File: src/rtl/mem_dbus_ctrl_pkg.sv
// Shared definitions for the MEM-stage data-bus controller: bus widths,
// byte-lane enable width and the controller state encoding.
package mem_dbus_ctrl_pkg;

  localparam int BUS_ADDR_W = 32;
  localparam int BUS_DATA_W = 32;
  localparam int MEM_SEL_W  = 4;

  // Controller states. A 3-bit register is used so CANCEL fits alongside
  // the four primary handshake states.
  typedef enum logic [2:0] {
    MDC_IDLE   = 3'd0,
    MDC_REQ    = 3'd1,
    MDC_DATA   = 3'd2,
    MDC_DONE   = 3'd3,
    MDC_CANCEL = 3'd4
  } mdc_state_e;

endpackage

File: src/rtl/mem_store_align.sv
// Store-data lane alignment: shifts right-justified store data up to the
// byte lane selected by the low address bits.
module mem_store_align
  import mem_dbus_ctrl_pkg::*;
#(
  parameter int DATA_WIDTH = BUS_DATA_W
) (
  input  logic [1:0]            byte_off,
  input  logic [DATA_WIDTH-1:0] data_in,
  output logic [DATA_WIDTH-1:0] data_out
);

  // Shift by whole bytes: offset 0..3 moves the data by 0..24 bits.
  always_comb begin
    data_out = data_in << {byte_off, 3'b000};
  end

endmodule

File: src/rtl/mem_dbus_ctrl.sv
// MEM-stage data-memory access controller. Converts a load/store from
// EX/MEM into an address-phase / data-phase handshake on the data bus,
// stalls the pipeline until the access completes, and presents the raw
// read word to the MEM/WB register.
module mem_dbus_ctrl
  import mem_dbus_ctrl_pkg::*;
#(
  parameter int ADDR_WIDTH = BUS_ADDR_W,
  parameter int DATA_WIDTH = BUS_DATA_W
) (
  input  logic                  clk,
  input  logic                  rst,
  input  logic                  stall_current_stage,
  input  logic                  flush,
  input  logic                  mem_read_flag_in,
  input  logic                  mem_write_flag_in,
  input  logic [MEM_SEL_W-1:0]  mem_sel_in,
  input  logic [ADDR_WIDTH-1:0] address_in,
  input  logic [DATA_WIDTH-1:0] write_data_in,
  output logic                  data_req,
  output logic                  data_wr,
  output logic [MEM_SEL_W-1:0]  data_be,
  output logic [ADDR_WIDTH-1:0] data_addr,
  output logic [DATA_WIDTH-1:0] data_wdata,
  input  logic                  data_addr_ok,
  input  logic                  data_data_ok,
  input  logic [DATA_WIDTH-1:0] data_rdata,
  output logic [DATA_WIDTH-1:0] ram_read_data_out,
  output logic                  stall_request
);

  mdc_state_e            state_q, state_d;
  logic [DATA_WIDTH-1:0] rdata_q, rdata_d;
  logic [DATA_WIDTH-1:0] wdata_aligned;
  logic                  access;
  logic                  data_done;

  assign access    = mem_read_flag_in | mem_write_flag_in;
  // Read data is valid only when the data phase completes in DATA; a
  // data_ok seen in CANCEL belongs to a killed access.
  assign data_done = (state_q == MDC_DATA) & data_data_ok;

  mem_store_align #(
    .DATA_WIDTH (DATA_WIDTH)
  ) u_store_align (
    .byte_off (address_in[1:0]),
    .data_in  (write_data_in),
    .data_out (wdata_aligned)
  );

  // State and captured read word; both cleared asynchronously so a bus
  // response arriving during reset is dropped.
  always_ff @(posedge clk or negedge rst) begin
    if (!rst) begin
      state_q <= MDC_IDLE;
      rdata_q <= '0;
    end else begin
      state_q <= state_d;
      rdata_q <= rdata_d;
    end
  end

  // Next-state logic for the two-phase handshake, including flush
  // handling before and after the address phase is accepted.
  always_comb begin
    state_d = state_q;
    rdata_d = rdata_q;
    unique case (state_q)
      MDC_IDLE: begin
        if (access && !flush) begin
          state_d = data_addr_ok ? MDC_DATA : MDC_REQ;
        end
      end
      MDC_REQ: begin
        // Flush before acceptance withdraws the request; nothing is in flight.
        if (flush) begin
          state_d = MDC_IDLE;
        end else if (data_addr_ok) begin
          state_d = MDC_DATA;
        end
      end
      MDC_DATA: begin
        if (data_data_ok) begin
          if (flush) begin
            state_d = MDC_IDLE;
          end else begin
            rdata_d = data_rdata;
            state_d = stall_current_stage ? MDC_DONE : MDC_IDLE;
          end
        end else if (flush) begin
          // Access already accepted by the bus: wait out its data_ok.
          state_d = MDC_CANCEL;
        end
      end
      MDC_DONE: begin
        if (!stall_current_stage) begin
          state_d = MDC_IDLE;
        end
      end
      MDC_CANCEL: begin
        if (data_data_ok) begin
          state_d = MDC_IDLE;
        end
      end
      default: begin
        state_d = MDC_IDLE;
      end
    endcase
  end

  // Bus and pipeline-control outputs; everything is forced low while
  // reset is asserted so the request drops without waiting for a clock.
  always_comb begin
    logic req;
    logic stall;
    req   = 1'b0;
    stall = 1'b0;
    unique case (state_q)
      MDC_IDLE: begin
        req   = access & ~flush;
        stall = access & ~flush;
      end
      MDC_REQ: begin
        req   = ~flush;
        stall = access & ~flush;
      end
      MDC_DATA: begin
        stall = access & ~flush & ~data_data_ok;
      end
      MDC_DONE: begin
        stall = 1'b0;
      end
      MDC_CANCEL: begin
        // A new access must wait until the stale response has drained.
        stall = access;
      end
      default: begin
        req   = 1'b0;
        stall = 1'b0;
      end
    endcase

    data_req          = req & rst;
    stall_request     = stall & rst;
    data_wr           = mem_write_flag_in & rst;
    data_be           = rst ? mem_sel_in : '0;
    data_addr         = rst ? {address_in[ADDR_WIDTH-1:2], 2'b00} : '0;
    data_wdata        = rst ? wdata_aligned : '0;
    ram_read_data_out = data_done ? data_rdata : rdata_q;
  end

endmodule

File: config.mk
export PLATFORM = ihp-sg13g2
export DESIGN_NAME = mem_dbus_ctrl
export DESIGN_NICKNAME = d
export VERILOG_FILES = /design/src/rtl/mem_dbus_ctrl_pkg.sv /design/src/rtl/mem_store_align.sv /design/src/rtl/mem_dbus_ctrl.sv
export SDC_FILE = /design/constraint.sdc
export NUM_CORES = 1
export LEC_CHECK = 0
export BUFFER_PORTS_ARGS = -buffer_cell sg13g2_buf_2
export CORE_ASPECT_RATIO = 0.7
export CORE_MARGIN = 22
export CORE_UTILIZATION = 44
export DETAILED_ROUTE_END_ITERATION = 6
export PLACE_DENSITY = 0.83
export SYNTH_ARGS = -nofsm -noshare
export SYNTH_HDL_FRONTEND = slang
export SYNTH_SLANG_ARGS = --single-unit
File: constraint.sdc
create_clock -name clk -period 1.41 [get_ports clk]
set_clock_uncertainty 0.2 [all_clocks]
set_input_delay 0.282 -clock clk [delete_from_list [all_inputs] [get_ports clk]]
set_output_delay 0.282 -clock clk [all_outputs]
set_load 0.02 [all_outputs]
## Word-level counts from Yosys, hierarchy flattened

Index checks and enable logic that the tools add are counted.

| cells by class | value |
|---|---|
| eq/ne operators | 9 |
| shift-type cells | 1 |
| mux-type cells | 17 |
| bitwise logic cells | 9 |
| reductions and logical operators | 6 |

Operators by type and width:

| kind | number |
|---|---|
| $mux 32 | 3 |
| $shl 32x5->32 | 1 |
| $mux 3 | 7 |
| $pmux 3 s5 | 1 |
| $and 1x1->1 | 6 |
| $eq 3x2->1 const B | 2 |
| $mux 2 | 3 |
| $ne 2x2->1 const B | 3 |
| $ne 3x3->1 const B | 2 |
| $reduce_and 5->1 | 1 |
| $mux 4 | 1 |
| $eq 3x1->1 const B | 1 |
| $eq 3x3->1 const B | 1 |
| $logic_not 3->1 | 1 |
| $pmux 1 s3 | 1 |
| $reduce_and 3->1 | 1 |
| $not 1->1 | 2 |
| $pmux 1 s2 | 1 |
| $reduce_or 2->1 | 1 |
| $logic_and 1x1->1 | 1 |
| $logic_not 1->1 | 1 |
| $or 1x1->1 | 1 |

| word-level totals | value |
|---|---|
| register bits | 35 |
| input bits | 108 |
| output and inout port bits | 103 |
| logic and storage cells | 44 |

## Depth between registers and ports, before layout

Gate-level depths: netlist (run 1).

| logic depth | value |
|---|---|
| depth in word-level cells | 5 |
| mapped depth | 5 |
| depth with buffers taken out | 4 |

## Cells and area by module

Synthesis (run 1) repeated with hierarchy kept, for this count alone.

| unflattened totals | value |
|---|---|
| cell total of the unflattened synthesis | 304 |
| area total of the unflattened synthesis | 5250.7 µm² |

Modules (own cells, without submodules):

| module | instances | cells each | area an instance (µm²) | sequential area each (µm²) |
|---|---|---|---|---|
| mem_dbus_ctrl | 1 | 231 | 4147.6 | 1714.6 |
| mem_store_align | 1 | 73 | 1103.2 | 0.0 |

## Worst setup path after synthesis (run 1)

No wires, ideal clock.

| timing path | value |
|---|---|
| kind | input-to-output |
| start | input rst |
| end | output data_wdata[30] |
| arrival time | 0.981 ns |
| setup slack | -0.053 ns |
| stages | 5 |
| buffers on the path | 3 |
| cell sequence | buf_2 > inv_1 > buf_1 > buf_1 > nor3_1 |

| between the ends | value |
|---|---|
| cells in the longest elaborated chain, start to end | 1 |

RTL lines:

| item | line | text |
|---|---|---|
| start, declared | mem_dbus_ctrl.sv:12 | `input logic rst,` |
| $mux 32 | mem_dbus_ctrl.sv:148 | `data_wdata = rst ? wdata_aligned : '0;` |
| end, declared | mem_dbus_ctrl.sv:24 | `output logic [DATA_WIDTH-1:0] data_wdata,` |

Every way passes these cells.

## Worst setup path after layout (run 1)

| timing path | value |
|---|---|
| start | register state_q[2] |
| end | output ram_read_data_out[4] |

| between the ends | value |
|---|---|
| cells in the longest elaborated chain, start to end | 3 |

RTL lines:

| item | line | text |
|---|---|---|
| start, declared | mem_dbus_ctrl.sv:32 | `mdc_state_e state_q, state_d;` |
| start signal, assigned | mem_dbus_ctrl.sv:58 | `state_q <= state_d;` |
| $eq 3x2->1 | mem_dbus_ctrl.sv:41 | `assign data_done = (state_q == MDC_DATA) & data_data_ok;` |
| $and 1x1->1 | mem_dbus_ctrl.sv:41 |  |
| $mux 32 | mem_dbus_ctrl.sv:149 | `ram_read_data_out = data_done ? data_rdata : rdata_q;` |
| end, declared | mem_dbus_ctrl.sv:28 | `output logic [DATA_WIDTH-1:0] ram_read_data_out,` |

Every way passes these cells.

==> results.md, run 1 <==
- Sequential Power Share: 44.3%
- Crit share post-route: 111%
- RSZ-0062 raised after global routing: yes
- DR vias/cell: 5.45
- Inst Count DP: 517
- Violated checks: negative setup slack
- Vias in the first global route: 2975
- Commonest cells after routing, fill and taps aside: buf_2, mux2_1, and2_1, dfrbpq_1, buf_8
- Num Clock Sinks: 35
- Die outline height: 131 um
- Cell area after layout: 7700 um2
- Setup crit start kind: register
- Actual slew at the worst max-slew pin: 0.225 ns
- N_taps: 0
- Largest net degree at the start of global routing: 9
- Ys Warns: 1
- Clock Latency Late Sink: 0.22 ns
- Reg clk slew, reported paths: 0.04 ns
- Final antenna-violating net count: 0
- Cell variety after synth: 29
- Hpwl dp: 14000 um
- I/O Buffers: 208
- # DRC: 0
- WL final: 16700 um
- Row cnt: 22
- P_sw: 1300 uW
- Tmin final: 1.57 ns
- Clock power frac: 9.9%
- 1st-pass router iterations: 4
- Mapped cell area: 4760 um2
- Crit path max fanout: 8
- 1st-iter DRT viols: 135
- WL/cell: 30.9 um
- Final hold vios: 0
- Synth Flop Type: dfrbpq_1
- Area grow syn2layout: 61.8%
- Finished Layout Cells: 541
- Initial Util: 46.2%
- Total power draw: 4780 uW
- Flops & latches, synth: 35
- Crit Path Class: reg2out
- Cell Area, Placed: 7010 um2
- First-pass GRT wire length: 23400 um
- CTS buffer count: 9
- Setup violations, final: 33
- Sw Ratio: 27.2%
- F_max: 636 MHz
- Gpl congestion: 0.665
- GRT Total Usage: 9.56%
- CTS tree: done
- Hold Slack: 0.0576 ns
- Status: complete, but fails checks
- Maximum vdd drop: 10400 uV
- Antenna violations before repair: 0
- Share of layout cells above drive strength 1: 51.0%
- Setup ws final: -0.161 ns
- Die Width: 168 um
- Int Pwr: 3480 uW
- Fin nets: 646
- ANT cells: 0
- Die area: 22000 um2
- Worst Setup End Kind: output pin
- Critical path required time: 0.93 ns
- Syn avg cell area: 17.1 um2
- Most common cell after layout, fill and taps aside: buf_2
- GRT overflow: 0
- Power Density: 621 nW/um2
- Hold Buf Count CTS: 0
- Core area: 10300 um2
- Clk buf depth: 2
- Cells after synthesis: 278
- Max-slew violations: 0
- Via count: 2948
- Arrival time worst endpoint: 1.09 ns
- CTS root buf: buf_4
- Comb pwr share: 45.8%
- Max-fanout violation count: 0
- Ports: 211
- Max-cap violation count: 0
- Relative slew margins: 91.0%
- TNS Setup: -4.36 ns
- Hold crit path type: in2reg
- H-tree Lvls: 3
- Post-synthesis sequential area ratio: 36.0%
- Pleak: 0.239 uW
-- cell type report --
cell class              count  area [um2]
repair buffers            269        2930
clock buffers               9         131
tie cells                   2        14.5
multi-input cells         215        2840
clock inverters             5        27.2
flip-flops and latches     35        1720
fillers                   459        2600
inverters                   6        39.9
-- through the flow --
stage	utilization, %	worst slack [ns]
floorplan	-	-0.0225
global placement	68.1	-0.0208
detailed placement	68.1	-0.0614
CTS	72.0	-0.146
global route	74.7	-0.225
finish	74.7	-0.161
-- worst max-delay path: stages (launching register included) --
cell and delay (ns):
dfrbpq_1 0.18, nand2b_2 0.12, nor2_2 0.09, buf_8 0.12, buf_16 0.09, mux2_1 0.17
buf_2 0.11
-- power groups by stage --
stage / Sequential [uW] / Combinational (uW) / Clock [uW]
after floorplan: 2080 / 1090 / 0
after global placement: 2100 / 1780 / 0
after detailed placement: 2130 / 1800 / 0
final: 2120 / 2190 / 473
after global routing: 2140 / 2310 / 510
after CTS: 2110 / 1950 / 479
-- layer usage --
metal / vias up / share of wire (%) / global-route usage, % / routed length, um
Metal5: - / 0 / 0 / 0
Metal4: 0 / 1.1 / 0 / 185
Metal2: 1389 / 57 / 24.8 / 9530
Metal3: 53 / 42 / 14.6 / 6990
Metal1: 1506 / - / - / -
-- flip-flops by register name (all words and copies together), names as in the netlist --
register and cells:
rdata_q 32, state_q 3
-- worst paths after layout --
path / cells after the start / from / end / slack [ns]
max in group asynchronous: 5 / rst / rdata_q[16]$_DFFE_PN0P_ / 0.28
worst min-delay path: 2 / data_rdata[10] / rdata_q[10]$_DFFE_PN0P_ / 0.06
worst max-delay path: 6 / state_q[2]$_DFFE_PN0P_ / ram_read_data_out[4] / -0.16
worst max register to register: 8 / state_q[0]$_DFFE_PN0P_ / rdata_q[3]$_DFFE_PN0P_ / 0.07
worst min register to register: 1 / rdata_q[11]$_DFFE_PN0P_ / rdata_q[11]$_DFFE_PN0P_ / 0.12
min in group asynchronous: 2 / rst / rdata_q[2]$_DFFE_PN0P_ / 0.13
-- cell families after synthesis --
kind of cell | count (synthesis) | synth area share [%]
and+or+nand+nor | 109 | 20.6
muxes | 88 | 33.6
DFF | 35 | 36.0
buffers and inverters | 27 | 5.61
AOI/OAI and AO/OA | 18 | 4.00
other | 1 | 0.153
-- cells in the mapped netlist, types with 3 or more instances --
| cell type | count | area [um2] |
|---|---|---|
| mux2_1 | 86 | 1560 |
| and2_1 | 51 | 463 |
| dfrbpq_1 | 35 | 1710 |
| nor2_1 | 24 | 174 |
| nor3_1 | 10 | 90.7 |
| a22oi_1 | 9 | 97.6 |
| buf_1 | 9 | 65.3 |
| buf_2 | 8 | 72.6 |
| inv_1 | 5 | 27.2 |
| nand2_1 | 5 | 36.3 |
| a21oi_1 | 4 | 36.3 |
| buf_8 | 4 | 94.3 |
| nor2_2 | 3 | 32.7 |
| o21ai_1 | 3 | 27.2 |
| or2_1 | 3 | 27.2 |
-- repair_timing --
action,in CTS,in global routing
gates cloned,0,0
resized for setup,18,30
setup buffers,7,4
setup endpoints to repair,48,48
pin swaps,5,1
Power figures use the tool's default switching activity.
==> run 2, diff against run 1 <==
- SETUP_SLACK_MARGIN: unset -> 0.5
==> run 2 against run 1 <==
  * Total power increased by 21%
  * First-iteration DRC count increased to 3.2 times the previous value
  * Sequential cell count unchanged
  * Clock power increased by 13%
  * Sequential power increased by 2%
  * Register-to-register slack got worse by 0.27 ns
  * Routed wire length increased by 58%
  * The flow still finishes with violations (negative setup slack)
  * Non-clock buffer count increased by 13
  * Highest routed layer is now Metal5
  * Die area unchanged
  * Cell count increased by 2.4%
  * Global-route usage increased by 3.6 points
  * Utilization increased by 21 points
==> results.md, run 2 (synthesis results as in run 1) <==
- Critical path required time: 1.31 ns
- Final antenna-violating net count: 0
- Largest registers: rdata_q x32, state_q x3
- Critical R2R Capture: rdata_q[3]$_DFFE_PN0P_
- FF-to-FF setup slack: -0.20 ns
- H-tree Lvls: 3
- F_max: 621 MHz
- CTS root buf: buf_4
- ANT cells: 0
- Row cnt: 22
- TNS Setup: -11.34 ns
- Crit path largest cell delay: 0.21 ns
- Post-Place Worst Slack: -0.0754 ns
- Area grow syn2layout: 106%
- Num Clock Sinks: 35
- Gpl congestion: 0.653
- WP buf/inv: 9
- Worst Setup End Kind: register
- Fin nets: 659
- Die area: 22000 um2
- Max-slew violations: 0
- Int Pwr: 4120 uW
- Sequential Power Share: 37.4%
- Hpwl dp: 13600 um
- Stages on worst setup path: 12
- Fillers: 157
- Hold crit path type: in2reg
- # DRC: 0
- First-pass GRT wire length: 31500 um
- Clock Latency Late Sink: 0.22 ns
- Reg clk slew, reported paths: 0.05 ns
- Via count: 3805
- Largest net degree at the start of global routing: 9
- Relative slew margins: 90.2%
- GRT overflow: 0
- Crit share post-route: 114%
- Die Width: 168 um
- Post-layout util: 95.4%
- DR vias/cell: 6.87
- Tmin final: 1.61 ns
- Most common cell after layout, fill and taps aside: buf_2
- Sw Ratio: 29.0%
- Core area: 10300 um2
- Status: complete, but fails checks
- WL/cell: 47.8 um
- I/O Buffers: 208
- Crit Path Class: reg2reg
- 1st-iter DRT viols: 437
- CP endpoint: rdata_q[3]$_DFFE_PN0P_
- Worst Setup SP: state_q[0]$_DFFE_PN0P_
- Violated checks: negative setup slack
- Reg2Reg Depth: 12
- Worst Hold Path Cells: 2
- Initial Util: 46.2%
- Commonest cells after routing, fill and taps aside: buf_2, buf_8, mux2_1, and2_2, mux2_2
- Ports: 211
- Clock power frac: 9.2%
- Crit path max fanout: 6
- Setup violations, final: 67
- CTS buffer count: 9
- Setup ws final: -0.199 ns
- Setup crit start kind: register
- Clk buf depth: 2
- Cell mode on critical path: buf_1
- Pleak: 0.207 uW
- N_taps: 0
- Crit path cell chain: inv_4, nand2_2, buf_1, buf_1, buf_1, buf_1, buf_1, buf_2, nor3_2, buf_8, buf_16, mux2_1
- Die outline height: 131 um
- WL final: 26500 um
- Antenna violations before repair: 0
- Max FFs per register: 32
- Comb pwr share: 53.4%
- Max-cap violation count: 0
- Most flop-heavy register: rdata_q
- Max-fanout violation count: 0
- RSZ-0062 raised after global routing: yes
- RR Startpoint: state_q[0]$_DFFE_PN0P_
- Arrival time worst endpoint: 1.51 ns
- Vias in the first global route: 3473
- Maximum vdd drop: 8270 uV
- Actual slew at the worst max-slew pin: 0.245 ns
- Power Density: 591 nW/um2
- GRT Total Usage: 13.1%
- Final hold vios: 0
- Worst path top cell family by delay: buffers and inverters
- P_sw: 1680 uW
- 1st-pass router iterations: 4
- CTS tree: done
- CP max stage cell: dfrbpq_2
- Share of layout cells above drive strength 1: 72.4%
-- run 2: cell types whose count changed in the layout (fill, tap and decap cells not counted), moves of 32 or more --
cell / before / now
mux2_1: 86 / 54
mux2_2: 2 / 34
buf_8: 30 / 104
buf_2: 206 / 128
and2_2: 0 / 51
and2_1: 51 / 0
-- run 2: how the worst min path moves through the flow --
| stage | start | to | slack [ns] |
|---|---|---|---|
| after floorplan | state_q[2]$_DFFE_PN0P_ | state_q[0]$_DFFE_PN0P_ | 0.08 |
| after global placement | rdata_q[15]$_DFFE_PN0P_ | rdata_q[15]$_DFFE_PN0P_ | 0.11 |
| after detailed placement | rdata_q[8]$_DFFE_PN0P_ | rdata_q[8]$_DFFE_PN0P_ | 0.11 |
| after CTS | data_rdata[15] | rdata_q[15]$_DFFE_PN0P_ | 0.05 |
| after global routing | data_rdata[18] | rdata_q[18]$_DFFE_PN0P_ | 0.05 |
| final | data_rdata[15] | rdata_q[15]$_DFFE_PN0P_ | 0.06 |
-- run 2: cell type report --
cell class | instances | area, um2 | share of cell area [%]
Clock buffer | 9 | 131 | 1.33
Clock inverter | 5 | 27.2 | 0.277
Inverter | 6 | 63.5 | 0.646
Multi-Input combinational cell | 215 | 3110 | 31.6
Sequential cell | 35 | 1720 | 17.5
Tie cell | 2 | 14.5 | 0.148
Timing Repair Buffer | 282 | 4760 | 48.5
-- run 2: repair_timing --
item / 4_1_cts / 5_1_grt
setup buffers: 22 / 4
pin swaps: 39 / 19
resized for setup: 180 / 11
hold buffers: 0 / 0
setup endpoints to repair: 170 / 154
-- run 2: power groups by stage --
| stage | logic (uW) | clock network, uW | registers (uW) |
|---|---|---|---|
| finish | 3100 | 535 | 2170 |
| global route | 3190 | 563 | 2190 |
| CTS | 2920 | 494 | 2120 |
| detailed placement | 1910 | 0 | 2130 |
| global placement | 1890 | 0 | 2100 |
| floorplan | 1260 | 0 | 2080 |
-- run 2: through the flow --
stage / total power, uW / instance area (um2) / std cells / hold slack, ns
after floorplan: 3340 / 5440 / 279 / 0.0754
after detailed placement: 4040 / 7260 / 514 / 0.111
final: 5810 / 9820 / 554 / 0.0587
after global placement: 3990 / 7260 / 514 / 0.108
after global routing: 5950 / 9820 / 554 / 0.0453
after CTS: 5530 / 9730 / 550 / 0.0479
-- run 2: routing by layer --
layer	GRT usage, %	wire length, um
Metal5	0	95
Metal4	1.02	3460
Metal3	18.5	10000
Metal2	35.1	12900
==> run 3, diff against run 2 <==
- GPL_TIMING_DRIVEN: unset -> 0
==> run 3 against run 2 <==
  * The flow now stops in 4_1_cts
  * Area after synthesis is the same
  * Synthesized cell count unchanged
==> results.md, run 3 <==
- Hpwl dp: 14500 um
- Post-Place Worst Slack: -1.18 ns
- CTS buffer count: 9
- Clk buf depth: 2
- Die outline height: 131 um
- Cells after synthesis: 278
- I/O Buffers: 206
- Ys Warns: 1
- CTS resizes: 193
- Hold Buf Count CTS: 0
- Syn avg cell area: 17.1 um2
- Die Width: 168 um
- Mux cell area share after synthesis: 33.6%
- Num Clock Sinks: 35
- Setup repair bufs after CTS: 22
- Row cnt: 22
- Status: did not finish
- Leading area contributor after synthesis: dfrbpq_1
- XOR/XNOR Fraction of Synth Area: 0%
- Initial Util: 46.2%
- Simple-Gate Fraction of Synth Area: 20.6%
- Compound-Gate Fraction of Synth Area: 4.00%
- First error: [ERROR DPL-0033] detailed placement checks failed during check placement.
- Cell Area, Placed: 7490 um2
- Main combinational cell family by area after synthesis: multiplexers
- Synth top area share: 36.0%
- Gpl congestion: 0.653
- Post-synth top cells: mux2_1, and2_1, dfrbpq_1
- Post-synthesis sequential area ratio: 36.0%
- Mapped cell area: 4760 um2
- Count leader, synth: mux2_1
- Synth Flop Type: dfrbpq_1
- Ports: 211
- Inst Count DP: 510
- CTS root buf: buf_4
- Ranking of synthesized cells by area: dfrbpq_1, mux2_1, and2_1
- Flops & latches, synth: 35
- Cell variety after synth: 29
- H-tree Lvls: 3
- Last stage: 4_1_cts
==> run 3: cell counts after synthesis <==
No cell type changed its count.
==> run 3: cells by family after synthesis <==
group,count (synthesis)
DFF,35
other,1
and+or+nand+nor,109
AOI/OAI and AO/OA,18
muxes,88
buffers and inverters,27
==> run 3: through the flow <==
step                TNS, ns  hold WS [ns]  util, %
floorplan                 0        0.0754        -
global placement     -27.32        0.0973     71.0
detailed placement   -70.86         0.110     72.8
==> run 4, diff against run 3 <==
- CORE_ASPECT_RATIO: 0.7 -> unset
- CORE_UTILIZATION: 44 -> 40
- PLACE_DENSITY: 0.83 -> unset
- PLACE_DENSITY_LB_ADDON: unset -> 0.15
- SETUP_SLACK_MARGIN: 0.5 -> unset
==> run 4 against run 3 <==
  * The flow now finishes, with violations (negative setup slack)
==> results.md, run 4 (synthesis results as in run 1) <==
- Status: complete, but fails checks
- Violated checks: negative setup slack
- Die Width: 153 um
- Crit path max fanout: 8
- Vias in the first global route: 3239
- Fillers: 465
- Most flop-heavy register: rdata_q
- H-tree Lvls: 3
- Power Density: 566 nW/um2
- Die outline height: 153 um
- Clock power frac: 9.9%
- 1st-pass router iterations: 5
- WL/cell: 32.3 um
- Critical path required time: 0.93 ns
- Max-slew violations: 0
- Crit path largest cell delay: 0.19 ns
- Pleak: 0.295 uW
- RSZ-0062 raised after global routing: yes
- Final hold vios: 0
- Max-cap violation count: 0
- Hpwl dp: 13500 um
- Hold Buf Count CTS: 0
- Largest registers: rdata_q x32, state_q x3
- Tmin final: 1.63 ns
- Worst Setup End Kind: output pin
- Relative slew margins: 90.7%
- Reg clk slew, reported paths: 0.04 ns
- GRT Total Usage: 9.79%
- Via count: 3042
- ANT cells: 0
- Total power draw: 4830 uW
- Setup crit start kind: register
- Area grow syn2layout: 79.5%
- Final antenna-violating net count: 0
- Inst Count DP: 510
- Crit Path Class: reg2out
- Row cnt: 28
- Crit share post-route: 116%
- Finished Layout Cells: 548
- Maximum vdd drop: 8920 uV
- 1st-iter DRT viols: 143
- Most common cell after layout, fill and taps aside: buf_2
- Largest net degree at the start of global routing: 9
- CTS tree: done
- TNS Setup: -6.19 ns
- Comb pwr share: 46.4%
- Sequential Power Share: 43.8%
- Max FFs per register: 32
- Cell Area, Placed: 6850 um2
- Clock Latency Late Sink: 0.22 ns
- Arrival time worst endpoint: 1.15 ns
- Gpl congestion: 0.655
- F_max: 614 MHz
- CP max stage cell: dfrbpq_2
- Clk buf depth: 2
- # DRC: 0
- Num Clock Sinks: 35
- Setup ws final: -0.220 ns
- Cell mode on critical path: buf_8
- Core area: 11500 um2
- Max-fanout violation count: 0
- Initial Util: 41.3%
- CTS root buf: buf_4
- N_taps: 0
- Sw Ratio: 26.9%
- GRT overflow: 0
- Int Pwr: 3530 uW
- CTS buffer count: 9
- WL final: 17700 um
- Commonest cells after routing, fill and taps aside: buf_2, mux2_1, and2_1, buf_8, dfrbpq_1
- DR vias/cell: 5.55
- First-pass GRT wire length: 25000 um
- Ports: 211
- Actual slew at the worst max-slew pin: 0.232 ns
- Share of layout cells above drive strength 1: 55.1%
- Setup violations, final: 42
- P_sw: 1300 uW
- Antenna violations before repair: 0
- Fin nets: 653
- Crit path cell chain: nand2b_2, nor2_2, buf_2, buf_8, mux2_1, buf_8
- Cell area after layout: 8540 um2
- Die area: 23400 um2
- Hold crit path type: in2reg
- I/O Buffers: 206
-- run 4: power by group through the flow --
stage                     Combinational, uW  Clock [uW]  Sequential [uW]
final                                  2240         477             2110
after global routing                   2370         530             2140
after CTS                              2110         487             2110
after detailed placement               1770           0             2120
after global placement                 1720           0             2100
after floorplan                        1090           0             2080
-- run 4: what timing repair did --
item / 4_1_cts / 5_1_grt
endpoints found under the setup margin: 131 / 92
hold endpoints to repair: 0 / 0
pin swaps: 17 / 13
gates cloned: 0 / 0
gates resized for setup: 130 / 31
setup buffers: 26 / 8
-- run 4: per-stage QoR --
step	worst slack, ns	hold slack (ns)	utilization (%)
floorplan	-0.0225	0.0977	-
CTS	-0.248	0.0159	73.1
global placement	-0.770	0.108	57.8
global route	-0.293	0.00612	74.1
detailed placement	-1.03	0.110	59.4
finish	-0.220	0.0191	74.1
-- run 4: path summary, 6_finish.rpt --
| kind | cells past startpoint | end | startpoint | slack [ns] |
|---|---|---|---|---|
| setup reg to reg | 8 | rdata_q[29]$_DFFE_PN0P_ | state_q[2]$_DFFE_PN0P_ | 0.05 |
| hold reg to reg | 1 | rdata_q[22]$_DFFE_PN0P_ | rdata_q[22]$_DFFE_PN0P_ | 0.12 |
| max in group asynchronous | 4 | rdata_q[13]$_DFFE_PN0P_ | rst | 0.31 |
| setup / recovery | 6 | ram_read_data_out[10] | state_q[2]$_DFFE_PN0P_ | -0.22 |
| min in group asynchronous | 2 | rdata_q[29]$_DFFE_PN0P_ | rst | 0.23 |
| hold / removal | 2 | state_q[2]$_DFFE_PN0P_ | data_data_ok | 0.02 |
-- run 4: per-layer routing --
layer   vias up  GRT usage, %  routed length, um
Metal4        0         0.313                354
Metal5        -             0                  0
Metal1     1525             -                  -
Metal2     1438          23.1               8910
Metal3       79          16.5               8420
-- run 4: final cells by class --
class                           count  area, um2  area share, %
Buffer                             19        459           5.37
Clock buffer                        9        131           1.53
Clock inverter                      5       27.2          0.319
Inverter                            6       56.2          0.659
Multi-Input combinational cell    215       2890           33.9
Sequential cell                    35       1720           20.1
Tie cell                            2       14.5          0.170
Timing Repair Buffer              257       3240           37.9
-- run 4: worst max-delay path: cells and delay by family, from the launching register on --
| kind | cells | cell delay, ns |
|---|---|---|
| buffers and inverters | 3 | 0.31 |
| flip-flops | 1 | 0.19 |
| multiplexers | 1 | 0.19 |
| AND/OR/NAND/NOR | 2 | 0.23 |
